File: src/rtl/hazard_pkg.sv
// Shared types for the producer-side hazard scoreboard: register addresses,
// the per-stage write record and helpers used by the stall and pending logic.
package hazard_pkg;

  localparam int AW            = 3;
  localparam int NREG          = 1 << AW;
  localparam int MC_LAT_DFLT   = 4;

  typedef logic [AW-1:0]   reg_addr_t;
  typedef logic [NREG-1:0] reg_mask_t;

  typedef struct packed {
    reg_addr_t rd;
    logic      regwrite;
    logic      memread;
  } stage_entry_t;

  localparam stage_entry_t BUBBLE = '{rd: '0, regwrite: 1'b0, memread: 1'b0};

  function automatic logic src_hit(input logic uses, input reg_addr_t src, input reg_addr_t rd);
    return uses && (src == rd);
  endfunction

  // One-hot of the register a stage will write, empty for non-writers.
  function automatic reg_mask_t write_mask(input stage_entry_t e);
    reg_mask_t m;
    m = '0;
    if (e.regwrite) m[e.rd] = 1'b1;
    return m;
  endfunction

endpackage

File: src/rtl/hazard_scoreboard_mc_busy_counter.sv
// Occupancy timer for a multicycle EX op: loaded on entry, counts down to zero,
// busy while nonzero. Flush and reset both clear it synchronously.
module mc_busy_counter
  import hazard_pkg::*;
#(
  parameter int MC_LAT = MC_LAT_DFLT
) (
  input  logic clk,
  input  logic rst_n,
  input  logic flush,
  input  logic load,
  output logic mc_busy
);

  localparam int CW = $clog2(MC_LAT) + 1;
  localparam logic [CW-1:0] LOAD_VAL = CW'(MC_LAT - 1);

  logic [CW-1:0] cnt;

  // MC_LAT=1 loads zero, so the op never holds EX and acts like an ALU op.
  always_ff @(posedge clk) begin
    if (!rst_n) begin
      cnt <= '0;
    end else if (flush) begin
      cnt <= '0;
    end else if (cnt != '0) begin
      cnt <= cnt - 1'b1;
    end else if (load) begin
      cnt <= LOAD_VAL;
    end
  end

  assign mc_busy = (cnt != '0);

endmodule

File: src/rtl/hazard_scoreboard.sv
// Tracks destination/write-enable/load info through EX, MEM and WB, and raises
// stall for load-use hazards and while a multicycle op occupies EX.
module hazard_scoreboard #(
  parameter int AW     = 3,
  parameter int MC_LAT = 4
) (
  input  logic                 clk,
  input  logic                 rst_n,
  input  logic                 id_valid,
  input  logic [AW-1:0]        id_rs,
  input  logic [AW-1:0]        id_rt,
  input  logic                 id_uses_rs,
  input  logic                 id_uses_rt,
  input  logic [AW-1:0]        id_rd,
  input  logic                 id_regwrite,
  input  logic                 id_memread,
  input  logic                 id_multicycle,
  input  logic                 flush,
  output logic                 stall,
  output logic [AW-1:0]        ex_rd,
  output logic [AW-1:0]        mem_rd,
  output logic [AW-1:0]        wb_rd,
  output logic                 ex_regwrite,
  output logic                 mem_regwrite,
  output logic                 wb_regwrite,
  output logic                 mc_busy,
  output logic [(1<<AW)-1:0]   pending
);

  // Stage records are sized by the package; AW must stay equal to hazard_pkg::AW.
  import hazard_pkg::*;

  stage_entry_t ex_q, mem_q, wb_q;
  stage_entry_t id_entry, ex_d, mem_d;
  logic         load_use;
  logic         mc_load;

  always_comb begin
    id_entry = BUBBLE;
    if (id_valid) begin
      id_entry.rd       = id_rd;
      id_entry.regwrite = id_regwrite;
      id_entry.memread  = id_memread;
    end
  end

  always_comb begin
    load_use = ex_q.memread && ex_q.regwrite &&
               (src_hit(id_uses_rs, id_rs, ex_q.rd) || src_hit(id_uses_rt, id_rt, ex_q.rd));
    stall    = !flush && id_valid && (mc_busy || load_use);
  end

  always_comb begin
    ex_d = BUBBLE;
    if (flush) begin
      ex_d = BUBBLE;
    end else if (mc_busy) begin
      ex_d = ex_q;
    end else if (stall) begin
      ex_d = BUBBLE;
    end else begin
      ex_d = id_entry;
    end
  end

  // While EX is held the multicycle op must not also appear in MEM.
  always_comb begin
    mem_d = mc_busy ? BUBBLE : ex_q;
  end

  assign mc_load = !flush && !mc_busy && !stall && id_valid && id_multicycle && !id_memread;

  mc_busy_counter #(
    .MC_LAT (MC_LAT)
  ) u_mc_busy_counter (
    .clk     (clk),
    .rst_n   (rst_n),
    .flush   (flush),
    .load    (mc_load),
    .mc_busy (mc_busy)
  );

  always_ff @(posedge clk) begin
    if (!rst_n) begin
      ex_q  <= BUBBLE;
      mem_q <= BUBBLE;
      wb_q  <= BUBBLE;
    end else begin
      ex_q  <= ex_d;
      mem_q <= mem_d;
      wb_q  <= mem_q;
    end
  end

  always_comb begin
    ex_rd        = ex_q.rd;
    mem_rd       = mem_q.rd;
    wb_rd        = wb_q.rd;
    ex_regwrite  = ex_q.regwrite;
    mem_regwrite = mem_q.regwrite;
    wb_regwrite  = wb_q.regwrite;
    pending      = write_mask(ex_q) | write_mask(mem_q) | write_mask(wb_q);
  end

endmodule

File: config.mk
export PLATFORM = asap7
export DESIGN_NAME = hazard_scoreboard
export DESIGN_NICKNAME = d
export VERILOG_FILES = /design/src/rtl/hazard_pkg.sv /design/src/rtl/hazard_scoreboard_mc_busy_counter.sv /design/src/rtl/hazard_scoreboard.sv
export SDC_FILE = /design/constraint.sdc
export NUM_CORES = 1
export LEC_CHECK = 0
export ABC_CLOCK_PERIOD_IN_PS = 450
export BUFFER_PORTS_ARGS = -buffer_cell BUFx2_ASAP7_75t_R
export CORE_MARGIN = 1.5
export CORE_UTILIZATION = 40
export CORNER = BC
export DETAILED_ROUTE_END_ITERATION = 10
export PLACE_DENSITY = 0.71
export SLEW_MARGIN = 20
export SYNTH_ARGS = -nofsm -noshare
export SYNTH_HDL_FRONTEND = slang
export SYNTH_SLANG_ARGS = --single-unit
File: constraint.sdc
# times in ps, capacitances in fF
create_clock -name clk -period 450 [get_ports clk]
set_input_delay 45 -clock clk [delete_from_list [all_inputs] [get_ports clk]]
set_output_delay 45 -clock clk [all_outputs]
set_load 2 [all_outputs]
==> parameters.txt, run 1 <==
Parameter                              Value

Floorplan
  Die extent in x    8.84 microns
  DIE HEIGHT    8.84 microns
  Die Area    78.1 sq um
  Core Region    32.8 sq um
  Initial Utilization    41.7%
  Top-level port count    40
  Placement Rows    21

Synth
  Fraction of the yosys area taken by sequential cells    34.2%
  Portion of synthesized cell area occupied by the leading cell type    34.2%
  Fraction of registers with async set or reset after synthesis    0%
  Primary FF master, synth    DFFHQNx1_ASAP7_75t_R
  Post-Synthesis Cells    112
  Average footprint of a synthesized cell    0.122 sq um
  Synth unique cells    23
  Warnings from Yosys    1
  Library cell with the highest instance count after synthesis    INVx1_ASAP7_75t_R
  Synthesized flop and latch total    16
  Ranking of synthesized cells by area    DFFHQNx1_ASAP7_75t_R, AND3x1_ASAP7_75t_R, XOR2x2_ASAP7_75t_R
  Post-Synthesis Cell Area    13.6 sq um
  Top post-synthesis cells by count    INVx1_ASAP7_75t_R, DFFHQNx1_ASAP7_75t_R, AND3x1_ASAP7_75t_R
  Yosys top cell by area    DFFHQNx1_ASAP7_75t_R
  Synthesized net count    130

Detailed routing
  Overall via count from detail_route    1148
  Overall routed net length    321 microns
  Starting DRT DRC Count    5
  Via density    6.01
  Number of remaining DRC errors    0
  Total length of routed M3 wires    157 microns
  Number of nets still failing antenna checks after routing    0
  M2 Wirelength    115 microns
  Length of routed M4 wiring    33 microns
  1st-pass router iterations    2
  Avg WL per Cell    1.68 microns

Critical path
  R2R Path Start    ex_rd[1]
  Timing startpoint of the critical path    ex_rd[1]
  Data arrival time of the critical path    201 ps
  Worst reg2reg path endpoint    ex_rd[0]
  Max incr delay on CP    59 ps
  Type of element capturing the critical path    output port
  Cell with the largest stage delay on the worst path    DFFHQNx1_ASAP7_75t_R
  Worst Path Max Fanout    9
  Setup crit end    stall
  WP data required    405 ps
  Series of cell instances along the critical path    XOR2x2 -> AND4x1 -> OAI21x1 -> INVx1 -> OA211x2 -> BUFx2
  Logic depth of the worst register-to-register path    5
  Setup slack of the most critical reg-to-reg path    272 ps
  Type of origin of the critical path    register
  Setup CP Type    register to output port

Pwr
  Combinational share of power    14.2%
  Static Leakage    11.1 nW
  Net switching fraction of the power    24.8%
  Switching pwr    0.0254 mW
  Cell-internal power    0.0771 mW
  Power per standard cell area    5860 mW/mm^2
  Part of the total power dissipated in sequential elements    54.7%
  Worst supply voltage drop on vdd    2260 uV
  Fraction of power consumed by the clock network    31.0%

Clock network
  Clk pin slew, worst setup/hold paths    20 ps
  Total CTS buffers    3
  Skew-Pair Late Insertion Delay    32 ps
  Post-CTS Resized    0
  Root Driver    BUFx2_ASAP7_75t_R
  TritonCTS clock tree    built
  Hold-fix buffer count after cts    0
  Clk sink count    16
  Setup Buffers After CTS    0
  Deepest level of the CTS H-tree    1
  Buffer depth of the longest clock path    2

Timing
  Post-route clock skew    2.21 ps
  RSZ-0062 raised after global routing    false
  Setup-failing EPs final    0
  Total Negative Setup Slacks    0 ps
  Ratio of final minimum period to clock period    54.6%
  Total count of hold-check failures in the final report    0
  F_max    4070 MHz
  Final number of max-transition violations    0
  Remaining max-slew budget at the tightest pin    84.6%
  Period minus WS final    246 ps
  Transition at the pin with the smallest max-transition slack    49.3 ps

Finish
  Number of inserted diodes    0
  Final cell count without fillers    191
  Fraction of layout instances using a drive strength above 1    49.0%
  Post-layout net count    168
  Area added between synthesis and finish    28.2%
  Fill cells    193
  Post-route standard cell area excluding fillers    17.5 sq um

Placement
  Post-placement cell count    187
  Estimated wirelength of the detail-placed design    270 microns
  Placed Instance Area    17.2 sq um
  Buffers added on ports    39
  Gpl congestion    0.521

Min path
  Path type of the worst min-delay path    input pin to register

Outcome
  Outcome    completed

Global routing
  Total global-route track usage    5.21%
  Wire length of the first global-routing pass    524 microns
  Maximum number of pins on one net before global-route repair    15
  Number of global-route vias before repair    1151
  GRT Residual Overflow    0

Flow run
  Number of max-cap violations    0
-- worst max-delay path: cells and delay by family, from the launching register on --
family,cells,cell delay (ps)
xor+xnor,1,32
flops,1,59
buf+inv,2,23
compound gates,2,29
simple gates,1,24
-- routing by layer --
metal	vias to the layer above	track usage, %	share of wire, %
M7	-	0	0
M6	0	0	0
M5	0	2.12	4.7
M4	21	2.64	10
M3	82	11.1	49
M2	577	9.43	36
M1	468	-	-
-- cells by family after synthesis --
| kind of cell | after synthesis | synth area share, % |
|---|---|---|
| xor+xnor | 7 | 8.23 |
| compound gates | 21 | 19.7 |
| simple gates | 41 | 27.1 |
| flops | 16 | 34.2 |
| buf+inv | 27 | 10.8 |
-- flip-flops by register name, indices dropped and copies added (netlist names) --
register               count
u_mc_busy_counter.cnt      3
wb_regwrite                1
ex_regwrite                1
wb_rd                      3
ex_rd                      3
ex_q                       1
mem_regwrite               1
mem_rd                     3
-- area by class of cell --
type | count | area [sq um] | area share [%]
inverters | 21 | 0.919 | 5.25
multi-input cells | 69 | 7.51 | 42.9
repair buffers | 39 | 2.84 | 16.3
well taps | 42 | 1.22 | 7.00
flip-flops and latches | 16 | 4.67 | 26.7
clock buffers | 4 | 0.335 | 1.92
-- power by group through the flow --
stage | logic [mW] | clock network [mW] | registers (mW)
2_1_floorplan | 0.0100 | 0 | 0.0577
3_3_place_gp | 0.0145 | 0 | 0.0582
3_5_place_dp | 0.0146 | 0 | 0.0583
4_1_cts | 0.0146 | 0.0321 | 0.0561
5_1_grt | 0.0152 | 0.0336 | 0.0562
6_report | 0.0146 | 0.0318 | 0.0561
-- stage by stage --
step	hold WS (ps)	worst slack [ps]	power [mW]	utilization (%)
finish	27.0	204	0.103	53.4
global route	26.6	197	0.105	53.4
CTS	26.6	204	0.103	53.4
detailed placement	39.2	243	0.0729	52.4
global placement	38.3	245	0.0727	52.4
floorplan	37.0	268	0.0677	-
-- how the worst min path moves through the flow --
stage,start,end,slack [ps],cells after the start
6_report,id_memread,ex_q[0],27,2
3_5_place_dp,u_mc_busy_counter.cnt[2],u_mc_busy_counter.cnt[2],39,1
3_3_place_gp,u_mc_busy_counter.cnt[2],u_mc_busy_counter.cnt[2],38,1
4_1_cts,id_memread,ex_q[0],27,2
5_1_grt,id_memread,ex_q[0],27,2
2_1_floorplan,u_mc_busy_counter.cnt[2],u_mc_busy_counter.cnt[2],37,1
-- cells in the final DEF (no fill, tap or decap), types with 3 or more instances in the layout --
| cell | count |
|---|---|
| AND2x2_ASAP7_75t_R | 9 |
| AND3x1_ASAP7_75t_R | 14 |
| AO32x1_ASAP7_75t_R | 5 |
| AO33x2_ASAP7_75t_R | 6 |
| BUFx2_ASAP7_75t_R | 42 |
| DFFHQNx1_ASAP7_75t_R | 16 |
| INVx1_ASAP7_75t_R | 21 |
| NOR2x1_ASAP7_75t_R | 6 |
| OA211x2_ASAP7_75t_R | 4 |
| OR2x2_ASAP7_75t_R | 3 |
| OR4x1_ASAP7_75t_R | 4 |
| XOR2x2_ASAP7_75t_R | 6 |
No activity file was read; power rests on OpenSTA's default activity.
==> run 2: changes to the inputs <==
--- a/config.mk
+++ b/config.mk
@@ -5,13 +5,14 @@
 export SDC_FILE = /design/constraint.sdc
 export NUM_CORES = 1
 export LEC_CHECK = 0
-export ABC_CLOCK_PERIOD_IN_PS = 450
+export ABC_AREA = 1
+export ABC_CLOCK_PERIOD_IN_PS = 245
 export BUFFER_PORTS_ARGS = -buffer_cell BUFx2_ASAP7_75t_R
 export CORE_MARGIN = 1.5
 export CORE_UTILIZATION = 40
 export CORNER = BC
 export DETAILED_ROUTE_END_ITERATION = 10
-export PLACE_DENSITY = 0.71
+export PLACE_DENSITY = 0.69
 export SLEW_MARGIN = 20
 export SYNTH_ARGS = -nofsm -noshare
 export SYNTH_HDL_FRONTEND = slang
==> constraint.sdc (replaced) <==
# times in ps, capacitances in fF
create_clock -name clk -period 245 [get_ports clk]
set_input_delay 24.5 -clock clk [delete_from_list [all_inputs] [get_ports clk]]
set_output_delay 24.5 -clock clk [all_outputs]
set_load 2 [all_outputs]
==> run 2 against run 1 <==
Effect of this change:
- sequential cell count stayed put
- first-iteration DRC count grew to 6.2 times the previous value
- die area is 17% higher
- critical path type unchanged
- largest cell class unchanged
==> parameters.txt, run 2 <==
Parameter                              Value

Timing
  Setup-failing EPs final    0
  Total count of hold-check failures in the final report    0
  Final number of max-transition violations    0
  Post-route clock skew    2.68 ps
  Ratio of final minimum period to clock period    95.8%
  Total Negative Setup Slacks    0 ps
  Post-layout worst setup margin    10.3 ps
  Period minus WS final    235 ps
  Remaining max-slew budget at the tightest pin    80.2%
  Transition at the pin with the smallest max-transition slack    63.2 ps
  RSZ-0062 raised after global routing    false
  F_max    4260 MHz

Floorplan
  DIE HEIGHT    9.55 microns
  Top-level port count    40
  Placement Rows    23
  Initial Utilization    42.3%
  Die Area    91.1 sq um
  Die extent in x    9.55 microns
  Core Region    40.6 sq um

Clock network
  Total CTS buffers    3
  Clk pin slew, worst setup/hold paths    22 ps
  Skew-Pair Late Insertion Delay    32 ps
  Buffer depth of the longest clock path    2
  Clk sink count    16
  Post-CTS Resized    0
  TritonCTS clock tree    built
  Deepest level of the CTS H-tree    1
  Root Driver    BUFx2_ASAP7_75t_R
  Hold-fix buffer count after cts    0
  Setup Buffers After CTS    0

Placement
  Post-placement cell count    229
  Gpl congestion    0.504
  Dpl ws    38.9 ps
  Estimated wirelength of the detail-placed design    301 microns
  Buffers added on ports    39

Detailed routing
  Number of nets still failing antenna checks after routing    0
  1st-pass router iterations    2
  Starting DRT DRC Count    31
  Avg WL per Cell    1.50 microns
  Via density    5.62
  Overall via count from detail_route    1309
  Number of remaining DRC errors    0
  Overall routed net length    349 microns

Critical path
  Type of element capturing the critical path    output port
  R2R Path Start    ex_rd[0]
  WP data required    221 ps
  Worst reg2reg path endpoint    ex_regwrite
  Setup CP Type    register to output port
  Setup slack of the most critical reg-to-reg path    66 ps
  Type of origin of the critical path    register
  Worst Path Max Fanout    7
  Logic depth of the worst register-to-register path    7
  Data arrival time of the critical path    210 ps

Synth
  Average footprint of a synthesized cell    0.114 sq um
  Synthesized net count    168
  Fraction of the yosys area taken by sequential cells    27.2%
  Portion of synthesized cell area occupied by the leading cell type    27.2%
  Top post-synthesis cells by count    AND3x1_ASAP7_75t_R, INVx1_ASAP7_75t_R, NOR2x1_ASAP7_75t_R
  Synthesized flop and latch total    16
  Post-Synthesis Cells    150
  Ranking of synthesized cells by area    DFFHQNx1_ASAP7_75t_R, AND3x1_ASAP7_75t_R, NOR2x1_ASAP7_75t_R
  Warnings from Yosys    1
  Fraction of registers with async set or reset after synthesis    0%
  Post-Synthesis Cell Area    17.1 sq um
  Library cell with the highest instance count after synthesis    AND3x1_ASAP7_75t_R
  Yosys top cell by area    DFFHQNx1_ASAP7_75t_R
  Primary FF master, synth    DFFHQNx1_ASAP7_75t_R
  Synth unique cells    20

Pwr
  Combinational share of power    21.2%
  Worst supply voltage drop on vdd    2840 uV
  Part of the total power dissipated in sequential elements    50.5%
  Switching pwr    0.0586 mW
  Cell-internal power    0.148 mW
  Power per standard cell area    9820 mW/mm^2
  Total chip power    0.207 mW
  Net switching fraction of the power    28.4%
  Static Leakage    13.6 nW
  Fraction of power consumed by the clock network    28.3%

Min path
  Worst Min Path Start    flush
  Worst hold path endpoint    u_mc_busy_counter.cnt[2]
  Hold Crit Depth    3
  Path type of the worst min-delay path    input pin to register

Global routing
  Number of global-route vias before repair    1305
  Maximum number of pins on one net before global-route repair    11
  Total global-route track usage    4.81%
  Wire length of the first global-routing pass    558 microns
  GRT Residual Overflow    0

Finish
  Final core utilization    51.9%
  Most frequent cells in the layout    BUFx2_ASAP7_75t_R, AND3x1_ASAP7_75t_R, INVx1_ASAP7_75t_R
  Fraction of layout instances using a drive strength above 1    31.6%
  Final cell count without fillers    233
  Area added between synthesis and finish    22.8%
  Post-layout net count    206
  Number of inserted diodes    0
  Commonest non-fill, non-tap cell in the layout    BUFx2_ASAP7_75t_R

Outcome
  Outcome    completed

Flow run
  Number of max-cap violations    0
## run 2: worst max path at each step
stage	startpoint	endpoint	slack [ps]	depth (start not counted)
2_1_floorplan	ex_rd[1]	stall	82	7
3_3_place_gp	ex_rd[1]	stall	42	7
3_5_place_dp	ex_rd[1]	stall	39	7
4_1_cts	ex_rd[1]	stall	0.3	7
5_1_grt	ex_rd[0]	stall	2	7
6_report	ex_rd[0]	stall	10	7
## run 2: critical path, stage by stage, from the launching register on
cell	delay [ps]
DFFHQNx1_ASAP7_75t_R	65
XNOR2x1_ASAP7_75t_R	26
NOR2x1_ASAP7_75t_R	11
NAND2x1_ASAP7_75t_R	10
NAND2x1_ASAP7_75t_R	9
AOI21x1_ASAP7_75t_R	25
NOR2x1_ASAP7_75t_R	12
BUFx2_ASAP7_75t_R	18
## run 2: per-stage QoR
step                hold WS, ps  instance area, sq um
floorplan                  25.0                  17.1
detailed placement         42.2                  20.7
global placement           41.8                  20.7
finish                     4.84                  21.1
CTS                        4.61                  21.0
global route               4.38                  21.1
## run 2: cell type report
cell class	instances	area, sq um
inverter	20	0.948
clock buffer	4	0.335
sequential	16	4.69
fill	242	19.5
tap	46	1.34
multi-input combinational	107	10.8
timing repair buffer	40	2.93
## run 2: kinds of logic after synthesis
kind of cell | Yosys count | share of synthesized area, %
AO/OA/AOI/OAI | 19 | 12.1
flip-flops | 16 | 27.2
buffers and inverters | 27 | 9.78
AND/OR/NAND/NOR | 76 | 39.3
XOR/XNOR | 12 | 11.6
## run 2: power groups by stage
| stage | Sequential (mW) | Clock, mW | Combinational [mW] |
|---|---|---|---|
| after global placement | 0.108 | 0 | 0.0438 |
| after detailed placement | 0.108 | 0 | 0.0442 |
| after global routing | 0.105 | 0.0614 | 0.0457 |
| after floorplan | 0.106 | 0 | 0.0339 |
| final | 0.104 | 0.0584 | 0.0438 |
| after CTS | 0.104 | 0.0591 | 0.0443 |
## run 2: layer usage
| layer | track usage, % | up-vias | wire [microns] |
|---|---|---|---|
| M1 | - | 552 | - |
| M2 | 9.07 | 649 | 120 |
| M3 | 9.49 | 66 | 165 |
| M4 | 1.96 | 40 | 29 |
| M5 | 3.07 | 2 | 33 |
| M6 | 0 | 0 | 0 |
| M7 | 0 | - | 0 |
==> run 3: changes to the inputs <==
--- a/config.mk
+++ b/config.mk
@@ -11,6 +11,7 @@
 export CORE_MARGIN = 1.5
 export CORE_UTILIZATION = 40
 export CORNER = BC
+export CTS_BUF_LIST = BUFx2_ASAP7_75t_R
 export DETAILED_ROUTE_END_ITERATION = 10
 export PLACE_DENSITY = 0.69
 export SLEW_MARGIN = 20
==> run 3 against run 2 <==
Effect of this change:
- final cell count stayed put
- combinational power hardly changed
- power is 3.6% lower
- clock power is 13% lower
- routed wire length is 0.57% higher
- non-clock buffer count stayed put
- die area stayed put
- critical path type unchanged
- critical endpoint unchanged
- largest cell class unchanged
- largest power group unchanged
==> parameters.txt, run 3 (same netlist as run 2, synthesis figures left out) <==
Parameter                              Value

Timing
  Period minus WS final    236 ps
  Post-layout worst setup margin    9.46 ps
  F_max    4250 MHz
  RSZ-0062 raised after global routing    false
  Post-route clock skew    3.37 ps
  Setup-failing EPs final    0
  Final number of max-transition violations    0
  Total count of hold-check failures in the final report    0
  Transition at the pin with the smallest max-transition slack    63.2 ps
  Remaining max-slew budget at the tightest pin    80.2%
  Total Negative Setup Slacks    0 ps
  Ratio of final minimum period to clock period    96.1%

Pwr
  Part of the total power dissipated in sequential elements    52.4%
  Switching pwr    0.0596 mW
  Cell-internal power    0.140 mW
  Power per standard cell area    9490 mW/mm^2
  Combinational share of power    22.0%
  Worst supply voltage drop on vdd    2690 uV
  Static Leakage    13.6 nW
  Net switching fraction of the power    29.9%
  Fraction of power consumed by the clock network    25.6%

Placement
  Buffers added on ports    39
  Gpl congestion    0.504
  Estimated wirelength of the detail-placed design    301 microns
  Post-placement cell count    229
  Placed Instance Area    20.7 sq um
  Dpl ws    38.9 ps

Clock network
  Skew-Pair Late Insertion Delay    33 ps
  Hold-fix buffer count after cts    0
  Clk pin slew, worst setup/hold paths    23 ps
  Buffer depth of the longest clock path    2
  Deepest level of the CTS H-tree    1
  Setup Buffers After CTS    0
  Clk sink count    16
  Root Driver    BUFx2_ASAP7_75t_R
  Total CTS buffers    3
  TritonCTS clock tree    built

Detailed routing
  1st-pass router iterations    2
  M2 Wirelength    120 microns
  Number of nets still failing antenna checks after routing    0
  Avg WL per Cell    1.51 microns
  Starting DRT DRC Count    29
  Via density    5.71
  Overall via count from detail_route    1330
  Number of remaining DRC errors    0
  Length of routed M4 wiring    29 microns
  Total length of routed M3 wires    165 microns
  Overall routed net length    351 microns

Critical path
  WP data required    221 ps
  Setup CP Type    register to output port
  Worst Path Max Fanout    7
  Data arrival time of the critical path    211 ps
  Type of element capturing the critical path    output port
  Type of origin of the critical path    register

Finish
  Multi-input combinational cell area    10.8 sq um
  Number of inserted diodes    0
  Fraction of layout instances using a drive strength above 1    31.6%
  Fill cells    245
  Final core utilization    51.7%
  Most frequent cells in the layout    BUFx2_ASAP7_75t_R, AND3x1_ASAP7_75t_R, INVx1_ASAP7_75t_R
  Post-route standard cell area excluding fillers    21.0 sq um
  Final cell count without fillers    233
  Post-layout net count    206
  Area added between synthesis and finish    22.4%
  Sequential cell area    4.69 sq um
  Commonest non-fill, non-tap cell in the layout    BUFx2_ASAP7_75t_R

Global routing
  Maximum number of pins on one net before global-route repair    11
  Number of global-route vias before repair    1310
  Total global-route track usage    4.85%
  GRT Residual Overflow    0
  Wire length of the first global-routing pass    558 microns

Flow run
  Number of max-cap violations    0

Floorplan
  Die extent in x    9.55 microns
  Initial Utilization    42.3%
  Placement Rows    23
  DIE HEIGHT    9.55 microns
  Die Area    91.1 sq um
  Core Region    40.6 sq um
  Top-level port count    40

Min path
  Path type of the worst min-delay path    input pin to register

Outcome
  Outcome    completed
-- run 3: cell types whose count changed in the layout (fill, tap and decap cells not counted) --
cell and delta:
BUFx4f_ASAP7_75t_R -1, INVx2_ASAP7_75t_R +1
-- run 3: repair_timing --
action,CTS,global route
endpoints found under the hold margin,0,0
endpoints found under the setup margin,1,1
pin swaps,0,0
resized for setup,1,1
-- run 3: final timing paths --
path | from | endpoint | slack (ps) | cells after the start
setup / recovery | ex_rd[0] | stall | 9 | 7
hold / removal | flush | u_mc_busy_counter.cnt[2] | 4 | 3
setup reg to reg | ex_rd[0] | ex_rd[1] | 66 | 7
hold reg to reg | mem_rd[0] | wb_rd[0] | 42 | 1
-- run 3: metal layers --
layer,part of all wire [%],up-vias,track usage [%]
M1,-,552,-
M2,34,664,9.03
M3,47,72,9.49
M4,8.3,40,1.96
M5,10,2,3.36
M6,0,0,0
M7,0,-,0
-- run 3: per-stage QoR --
stage,total power [mW],hold WS (ps)
2_1_floorplan,0.140,25.0
3_3_place_gp,0.152,41.8
3_5_place_dp,0.153,42.2
4_1_cts,0.200,3.73
5_1_grt,0.204,3.37
6_report,0.199,3.73
-- run 3: critical path: stages, from the launching register on --
cell and delay, ps:
DFFHQNx1_ASAP7_75t_R 65, XNOR2x1_ASAP7_75t_R 26, NOR2x1_ASAP7_75t_R 11, NAND2x1_ASAP7_75t_R 10, NAND2x1_ASAP7_75t_R 9, AOI21x1_ASAP7_75t_R 25, NOR2x1_ASAP7_75t_R 12, BUFx2_ASAP7_75t_R 18
-- run 3: area by class of cell --
cell class                      count  share of cell area (%)
Clock buffer                        3                    1.04
Sequential cell                    16                    22.4
Timing Repair Buffer               40                    14.0
Clock inverter                      1                   0.278
Inverter                           20                    4.51
Tap cell                           46                    6.39
Multi-Input combinational cell    107                    51.5
-- run 3: power by group through the flow --
stage	sequential, mW	combinational [mW]	clock, mW
after floorplan	0.106	0.0339	0
after global placement	0.108	0.0438	0
after global routing	0.105	0.0457	0.0540
after CTS	0.104	0.0442	0.0515
after detailed placement	0.108	0.0442	0
final	0.104	0.0439	0.0509
